### config.mk
export PLATFORM = asap7
export DESIGN_NAME = muldiv_unit
export DESIGN_NICKNAME = d
export VERILOG_FILES = /design/src/rtl/muldiv_unit.sv
export SDC_FILE = /design/constraint.sdc
export NUM_CORES = 1
export LEC_CHECK = 0
export BUFFER_PORTS_ARGS = -buffer_cell BUFx2_ASAP7_75t_R
export CORE_ASPECT_RATIO = 1.4
export CORE_UTILIZATION = 30
export CORNER = TC
export CTS_BUF_LIST = BUFx8_ASAP7_75t_R
export DETAILED_ROUTE_END_ITERATION = 12
export GPL_ROUTABILITY_DRIVEN = 0
export GPL_TIMING_DRIVEN = 0
export HOLD_SLACK_MARGIN = 3.0
export PLACE_DENSITY = 0.47
export SLEW_MARGIN = 10
export SYNTH_ARGS = -nofsm -noshare
export SYNTH_HDL_FRONTEND = slang
export SYNTH_SLANG_ARGS = --single-unit
### constraint.sdc
# times in ps, capacitances in fF
create_clock -name clk -period 1180 [get_ports clk]
set_input_delay 59 -clock clk [delete_from_list [all_inputs] [get_ports clk]]
set_output_delay 59 -clock clk [all_outputs]
set_load 5 [all_outputs]
### src/rtl/muldiv_unit.sv
// rtl/muldiv_unit.sv - iterative RISC-V M-extension multiply/divide unit
//
// Purpose: executes MUL, MULH, MULHSU, MULHU, DIV, DIVU, REM and REMU.
// Operands are reduced to magnitudes at accept. One bit is resolved per
// cycle in CALC. FIX restores the sign and selects the result half.
// Divide by zero and signed overflow skip CALC and go straight to DONE.
//
// Ports:
//   clk        rising-edge clock
//   rst        asynchronous active-high reset
//   kill       synchronous flush, abandons the current operation
//   in_valid   request valid
//   in_ready   request accepted (IDLE state, low while rst is high)
//   op         funct3: 0 MUL 1 MULH 2 MULHSU 3 MULHU 4 DIV 5 DIVU 6 REM 7 REMU
//   a, b       rs1 / rs2 operands, sampled only at accept
//   out_valid  result valid, held until out_ready
//   out_ready  consumer accepts the result
//   result     result, stable while out_valid and held in IDLE
//
// Configuration macro: MULDIV_FAST_MUL_EN. When it is defined, multiplies
// complete in a single cycle on a native multiplier. Divides are unchanged.

module muldiv_unit #(
    parameter int XLEN = 32
) (
    input  logic            clk,
    input  logic            rst,
    input  logic            kill,
    input  logic            in_valid,
    output logic            in_ready,
    input  logic [2:0]      op,
    input  logic [XLEN-1:0] a,
    input  logic [XLEN-1:0] b,
    output logic            out_valid,
    input  logic            out_ready,
    output logic [XLEN-1:0] result
);

    localparam int CNT_W = $clog2(XLEN) + 1;
    localparam logic [XLEN-1:0] MIN_NEG = {1'b1, {(XLEN-1){1'b0}}};

    typedef enum logic [1:0] {S_IDLE, S_CALC, S_FIX, S_DONE} state_t;

    state_t            state_q, state_d;
    logic [2:0]        op_q, op_d;
    logic              neg_res_q, neg_res_d;   // product / quotient sign
    logic              neg_rem_q, neg_rem_d;   // remainder sign (sign of a)
    logic [XLEN-1:0]   mag_b_q, mag_b_d;       // multiplicand or divisor magnitude
    logic [2*XLEN-1:0] acc_q, acc_d;           // mult {hi, multiplier}; div {rem, quotient}
    logic [CNT_W-1:0]  cnt_q, cnt_d;
    logic [XLEN-1:0]   result_q, result_d;

    // Operand signedness: MULH is signed x signed. MULHSU is signed x unsigned.
    // DIV and REM are signed. The low product half of MUL does not depend on sign.
    logic            a_sgn, b_sgn, a_neg, b_neg;
    logic [XLEN-1:0] a_mag, b_mag;

    assign a_sgn = (op == 3'd1) || (op == 3'd2) || (op == 3'd4) || (op == 3'd6);
    assign b_sgn = (op == 3'd1) || (op == 3'd4) || (op == 3'd6);
    assign a_neg = a_sgn & a[XLEN-1];
    assign b_neg = b_sgn & b[XLEN-1];
    assign a_mag = a_neg ? -a : a;
    assign b_mag = b_neg ? -b : b;

    // One shift-add step: conditionally add the multiplicand, then shift right.
    logic [XLEN:0] mul_sum;
    assign mul_sum = {1'b0, acc_q[2*XLEN-1:XLEN]} + {1'b0, (acc_q[0] ? mag_b_q : '0)};

    // One restoring-division step. The partial remainder is always below the
    // divisor, so bit XLEN of the difference is the borrow.
    logic [XLEN:0] div_shift, div_diff;
    assign div_shift = {acc_q[2*XLEN-1:XLEN], acc_q[XLEN-1]};
    assign div_diff  = div_shift - {1'b0, mag_b_q};

    logic [2*XLEN-1:0] prod_fix;
    logic [XLEN-1:0]   quo_fix, rem_fix;
    assign prod_fix = neg_res_q ? -acc_q : acc_q;
    assign quo_fix  = neg_res_q ? -acc_q[XLEN-1:0] : acc_q[XLEN-1:0];
    assign rem_fix  = neg_rem_q ? -acc_q[2*XLEN-1:XLEN] : acc_q[2*XLEN-1:XLEN];

`ifdef MULDIV_FAST_MUL_EN
    // Sign-extended operands: the low 2*XLEN bits of the product are exact.
    logic [2*XLEN-1:0] fast_prod;
    assign fast_prod = {{XLEN{a_neg}}, a} * {{XLEN{b_neg}}, b};
`endif

    always_comb begin
        state_d   = state_q;
        op_d      = op_q;
        neg_res_d = neg_res_q;
        neg_rem_d = neg_rem_q;
        mag_b_d   = mag_b_q;
        acc_d     = acc_q;
        cnt_d     = cnt_q;
        result_d  = result_q;
        case (state_q)
            S_IDLE: begin
                if (in_valid) begin
                    op_d      = op;
                    neg_res_d = a_neg ^ b_neg;
                    neg_rem_d = a_neg;
                    mag_b_d   = b_mag;
                    cnt_d     = '0;
                    if (op[2] && (b == '0)) begin
                        result_d = op[1] ? a : '1;
                        state_d  = S_DONE;
                    end else if (op[2] && !op[0] && (a == MIN_NEG) && (b == '1)) begin
                        result_d = op[1] ? '0 : a;
                        state_d  = S_DONE;
`ifdef MULDIV_FAST_MUL_EN
                    end else if (!op[2]) begin
                        result_d = (op[1:0] == 2'd0) ? fast_prod[XLEN-1:0]
                                                     : fast_prod[2*XLEN-1:XLEN];
                        state_d  = S_DONE;
`endif
                    end else begin
                        acc_d   = {{XLEN{1'b0}}, a_mag};
                        state_d = S_CALC;
                    end
                end
            end
            S_CALC: begin
                if (!op_q[2]) begin
                    acc_d = {mul_sum, acc_q[XLEN-1:1]};
                end else if (!div_diff[XLEN]) begin
                    acc_d = {div_diff[XLEN-1:0], acc_q[XLEN-2:0], 1'b1};
                end else begin
                    acc_d = {div_shift[XLEN-1:0], acc_q[XLEN-2:0], 1'b0};
                end
                cnt_d = cnt_q + 1'b1;
                if (cnt_q == CNT_W'(XLEN - 1)) begin
                    state_d = S_FIX;
                end
            end
            S_FIX: begin
                if (!op_q[2]) begin
                    result_d = (op_q[1:0] == 2'd0) ? prod_fix[XLEN-1:0]
                                                   : prod_fix[2*XLEN-1:XLEN];
                end else begin
                    result_d = op_q[1] ? rem_fix : quo_fix;
                end
                state_d = S_DONE;
            end
            S_DONE: begin
                if (out_ready) begin
                    state_d = S_IDLE;
                end
            end
            default: state_d = S_IDLE;
        endcase
        // A flush leaves the last delivered result intact.
        if (kill) begin
            state_d  = S_IDLE;
            result_d = result_q;
        end
    end

    always_ff @(posedge clk or posedge rst) begin
        if (rst) begin
            state_q   <= S_IDLE;
            op_q      <= '0;
            neg_res_q <= 1'b0;
            neg_rem_q <= 1'b0;
            mag_b_q   <= '0;
            acc_q     <= '0;
            cnt_q     <= '0;
            result_q  <= '0;
        end else begin
            state_q   <= state_d;
            op_q      <= op_d;
            neg_res_q <= neg_res_d;
            neg_rem_q <= neg_rem_d;
            mag_b_q   <= mag_b_d;
            acc_q     <= acc_d;
            cnt_q     <= cnt_d;
            result_q  <= result_d;
        end
    end

    assign in_ready  = (state_q == S_IDLE) && !rst;
    assign out_valid = (state_q == S_DONE);
    assign result    = result_q;

endmodule

* Word-level counts from Yosys, hierarchy flattened
Cells that the tools add are included.
Widths: inputs -> output; s select.
** Storage, ports and cells
- Register bits after elaboration :: 141
- Output and inout port bits :: 34
** Operators by class
- $add $sub $neg :: 8
- Eq/ne operators :: 17
- Muxes and demuxes :: 30
- Bitwise logic cells :: 4
- Reductions and logical operators :: 22
** Operators by type and width (number)
- $mux 32 :: 13
- $mux 64 :: 6
- $neg 32->32 :: 4
- $pmux 64 s2 :: 1
- $eq 32x32->1 const B :: 2
- $neg 64->64 :: 1
- $pmux 32 s2 :: 1
- $add 32x32->33 :: 1
- $sub 33x32->33 :: 1
- $logic_not 32->1 :: 1
- $mux 2 :: 6
- $pmux 6 s2 :: 1
- $ne 3x3->1 const B :: 3
- $pmux 2 s4 :: 1
- $reduce_and 4->1 :: 2
- $add 6x1->6 const B :: 1
- $eq 3x3->1 const B :: 2
- $eq 6x5->1 const B :: 1
- $mux 6 :: 1
- $ne 2x2->1 const B :: 3
- $logic_and 1x1->1 :: 5
- $logic_or 1x1->1 :: 5
- $eq 2x2->1 const B :: 2
- $logic_not 2->1 :: 2
- other kinds (11) :: 15

* Logic depth before layout (Yosys ltp)
- Depth after elaboration :: 10
- Depth in mapped cells :: 18
- Gate-level depth less buffers :: 12

* Worst setup path after synthesis
Ideal clock, no wire load.
- Path type :: reg-to-reg
- From :: register acc_q[0]
- To :: register acc_q[57]
- Library setup time :: 27.6 ps
- Data arrival time :: 597.8 ps
- Slack :: 554.6 ps
- Cell stages (with the launch flop) :: 19
- Path buffers :: 6
- Period minus slack after synthesis :: 625.4 ps
- Cell sequence :: DFFASRHQNx1 BUFx2 BUFx2 BUFx2 BUFx2 BUFx2 BUFx2 OR3x1 FAx1 INVx1 OR4x1 OA21x2 AO21x1 AND2x2 OA22x2 AO21x1 AO21x1 OR4x1 OAI22x1
** On the way
- Cells in the longest elaborated chain, start to end :: 4
** RTL lines
- start, declared :: line 49 : logic [2*XLEN-1:0] acc_q, acc_d;
- start signal, assigned :: line 165 : acc_q <= '0;
- start signal, assigned :: line 174 : acc_q <= acc_d;
- $mux 32 :: line 67 : assign mul_sum = {1'b0, acc_q[2*XLEN-1:XLEN]} + {1'b0, (acc_q[0] ? mag_b_q : '0)};
- $add 32x32->33 :: line 67
- $mux 64 :: line 123 : if (!op_q[2]) begin
- $pmux 64 s2 :: line 96 : case (state_q)
Every way passes these cells.
A chain may end at the register's enable or synchronous reset.

* Worst setup path in the final report
Same ends and word-level chain as after synthesis.

==> impl_metrics.py <==
metrics = {
    "routing": {
        "firstDrtPassIters": 6,
        "drt-wirelength-per-cell_um": 3.690,
        "totalWireLength_um": 10850,
        "final_antenna_net_count": 0,
        "via_count": 24724,
        "drt_drc_violations_left": 0,
        "route.detailed.vias_per_inst": 8.410,
        "detail_route.iter0.violations": 662,
    },
    "yosys": {
        "async_sr_flop_fraction": 1.000,
        "ys_seq_elements": 141,
        "post-synth-top-area-cell": "DFFASRHQNx1_ASAP7_75t_R",
        "postSynthCellCount": 2327,
        "synthesis.area_um2": 278.4,
        "yosysSeqAreaShare": 0.1920,
        "synthesis.yosys.warnings": 1,
        "distinct_cell_type_count_of_the_synthesized_netlist": 43,
        "ys_top_cells_by_area": "DFFASRHQNx1_ASAP7_75t_R 19%, XNOR2x2_ASAP7_75t_R 15%, AO21x1_ASAP7_75t_R 7.2%",
        "dominantRegCellSynth": "DFFASRHQNx1_ASAP7_75t_R",
        "synth_top_area_frac": 0.1920,
        "postSynthAreaPerCell_um2": 0.1197,
    },
    "cts": {
        "cts_tree": "done",
        "clock_tree.htree_level_count": 4,
        "cts_setup_buffers": 0,
        "worstSkewPairLatency_ps": 81,
        "cts.root.buffer_cell": "BUFx8_ASAP7_75t_R",
        "clock-sinks": 141,
        "cts_inserted_buffers": 17,
        "cts_max_path_buffers": 2,
        "clkSlewWorstSetupHoldPaths_ps": 20,
    },
    "timing": {
        "report.final.hold_viol_count": 0,
        "clock-skew-final_ps": 14.78,
        "min_period_over_period": 0.6432,
        "setup_slack_ps": 421.1,
        "worst_slew_pin_slew_ps": 145.1,
        "timing.fmax_mhz": 1318,
        "final-setup-viol-count": 0,
        "final_max_slew_viol_count": 0,
        "min_period_ps": 758.9,
        "rsz0062_at_grt": "no",
        "max_slew_margin": 0.5467,
        "final_layout_setup_total_negative_slack_ps": 0,
    },
    "worst_setup_path": {
        "timing_worst_setup_path_type": "flop to flop",
        "worstSetupStartpointType": "flop",
        "timing.critical_path.fanout_max": 10,
        "endpoint_kind": "flop",
        "r2r_slack_ps": 421,
        "worstRegToRegCells": 18,
        "timing.critical_path.required_ps": 1238,
        "cp_data_arrival_time_ps": 817,
    },
    "floorplan": {
        "die-height_um": 38.05,
        "die_width_um": 27.75,
        "floorplan.core_area_um2": 923.0,
        "die_area_um2": 1056,
        "initial_utilization": 0.3017,
        "row_count": 133,
        "boundary_pin_count": 106,
    },
    "power": {
        "power_density_nw_per_um2": 5501,
        "power_leakage_nw": 241.3,
        "ir_drop_mv": 1.453,
    },
    "place": {
        "dp_slack_ps": 427.2,
        "total_half_perimeter_wirelength_after_legalization_and_detailed_placement_um": 8820,
        "port-buffer-count": 104,
    },
    "global_route": {
        "gr-usage-all-layers": 0.1209,
        "first_global_vias": 21355,
        "grt_overflow": 0,
        "grt_max_degree": 48,
        "global_route_wire_length_before_repair_um": 14860,
    },
    "cells_and_area": {
        "syn_to_final_growth_pct": 10.43,
        "final_nets": 2668,
        "antenna_cells_inserted": 0,
        "final_layout_size_suffix_gt1_frac": 0.4603,
    },
    "min_path": {
        "hp-class": "primary input to async pin",
    },
    "run": {
        "maxCapViolCount": 0,
    },
    "outcome": {
        "run_status": "complete, no violations",
    },
}
report_power, final:
part	internal, W	total (W)	switching, W
Clock	0.0000541	0.000119	0.0000650
Combinational	0.000640	0.00132	0.000680
Sequential	0.000200	0.000252	0.0000516
Total	0.000894	0.00169	0.000797
kinds of logic (layout without fill, tap and decap cells):
group	after synthesis	in the layout	synth area share
flops	141	141	0.1920
simple gates	759	759	0.2509
compound gates	699	699	0.2767
other cells	1	141	0.0001571
fa+ha+maj	71	71	0.03398
xor+xnor	292	292	0.1682
buf+inv	364	504	0.07818
synthesized netlist by cell type, drive strengths merged (4+ instances only):
| cell type | count |
|---|---|
| AND4 | 47 |
| DFFASRHQN | 141 |
| AO221 | 25 |
| XNOR2 | 262 |
| NOR2 | 83 |
| AO21 | 231 |
| NAND2 | 153 |
| XOR2 | 30 |
| BUF | 197 |
| AOI22 | 7 |
| OAI21 | 25 |
| OA31 | 5 |
| OR3 | 95 |
| OA222 | 5 |
| OR2 | 62 |
| INV | 167 |
| OAI22 | 6 |
| AO222 | 13 |
| AOI21 | 48 |
| AND2 | 119 |
| AND3 | 98 |
| OA211 | 99 |
| OR4 | 44 |
| MAJ | 69 |
| OR5 | 23 |
| OA21 | 172 |
| AO31 | 4 |
| NAND3 | 7 |
| AND5 | 25 |
| OA22 | 13 |
| AOI211 | 4 |
| AO32 | 22 |
| AO22 | 10 |
worst max-delay path, cell delays in order (launching register included):
cell and delay (ps):
DFFASRHQNx1_ASAP7_75t_R 56, BUFx2_ASAP7_75t_R 38, BUFx2_ASAP7_75t_R 46, BUFx2_ASAP7_75t_R 45
BUFx2_ASAP7_75t_R 48, BUFx2_ASAP7_75t_R 51, BUFx2_ASAP7_75t_R 53, OR3x1_ASAP7_75t_R 50
FAx1_ASAP7_75t_R 41, INVx1_ASAP7_75t_R 28, AO21x1_ASAP7_75t_R 26, AO221x1_ASAP7_75t_R 33
AO21x1_ASAP7_75t_R 29, AND2x2_ASAP7_75t_R 28, OA22x2_ASAP7_75t_R 35, AO21x1_ASAP7_75t_R 30
AO21x1_ASAP7_75t_R 24, OR4x1_ASAP7_75t_R 45, OAI22x1_ASAP7_75t_R 19
path summary, 6_finish.rpt:
check	startpoint	to
min reg2reg	result[21]	result[21]
min in group clk	b[31]	mag_b_q[31]
max	acc_q[0]	acc_q[57]
max reg2reg	acc_q[0]	acc_q[57]
min	rst	state_q[0]
max in group asynchronous	rst	acc_q[46]
stage by stage:
step | instances | total power [W] | util | hold WS, ps | instance area (µm²)
final | 2940 | 0.001691 | 0.3331 | 11.21 | 307.5
after global routing | 2940 | 0.001737 | 0.3331 | 6.875 | 307.5
after CTS | 2940 | 0.001677 | 0.3331 | 3.261 | 307.5
after detailed placement | 2907 | 0.001557 | 0.3285 | 57.39 | 303.2
after global placement | 2904 | 0.001553 | 0.3270 | 57.21 | 301.9
after floorplan | 2467 | 0.001335 | - | 55.19 | 284.6
layout make-up:
type | instances | area [µm²]
timing repair buffer | 108 | 8.967
tap | 333 | 9.710
clock inverter | 15 | 1.210
multi-input combinational | 1821 | 203.2
tie | 141 | 6.167
clock buffer | 17 | 2.974
inverter | 167 | 7.348
buffer | 197 | 14.46
fill | 4672 | 615.6
sequential | 141 | 53.45
sequential cells by signal, summed over array words and instances (netlist names):
register and count:
state_q 2, op_q 3, neg_res_q 1, result 32, mag_b_q 32, cnt_q 6, neg_rem_q 1, acc_q 64
cell usage in the layout, fill, tap and decap left out, types with 5 or more instances in the layout:
cell type	n
OR5x1_ASAP7_75t_R	23
OA222x2_ASAP7_75t_R	5
OR3x1_ASAP7_75t_R	95
NOR2x1_ASAP7_75t_R	83
OR4x1_ASAP7_75t_R	44
DFFASRHQNx1_ASAP7_75t_R	141
AOI22x1_ASAP7_75t_R	7
BUFx2_ASAP7_75t_R	299
INVx1_ASAP7_75t_R	167
OAI22x1_ASAP7_75t_R	6
AND2x2_ASAP7_75t_R	119
AND4x1_ASAP7_75t_R	47
NAND2x1_ASAP7_75t_R	153
OAI21x1_ASAP7_75t_R	25
OA211x2_ASAP7_75t_R	99
XNOR2x2_ASAP7_75t_R	262
AND3x1_ASAP7_75t_R	98
NAND3x1_ASAP7_75t_R	7
AOI21x1_ASAP7_75t_R	48
AO221x1_ASAP7_75t_R	25
AO222x2_ASAP7_75t_R	13
OA21x2_ASAP7_75t_R	172
OA31x2_ASAP7_75t_R	5
XOR2x2_ASAP7_75t_R	30
OA22x2_ASAP7_75t_R	13
BUFx8_ASAP7_75t_R	17
AND5x1_ASAP7_75t_R	25
AO22x1_ASAP7_75t_R	10
AO21x1_ASAP7_75t_R	228
TIEHIx1_ASAP7_75t_R	141
OR2x2_ASAP7_75t_R	62
MAJx2_ASAP7_75t_R	69
AO32x1_ASAP7_75t_R	22
layer usage:
layer / wire length (µm) / global-route usage
M4: 745 / 0.02020
M5: 464 / 0.03785
M7: 0 / 0
M2: 3734 / 0.2443
M3: 5903 / 0.2784
M6: 0 / 0
repair_timing:
item | CTS | global route
hold endpoints to repair | 17 | 0
resized for setup | 0 | 0
hold buffers | 1 | 0
(Power assumes the default switching activity.)
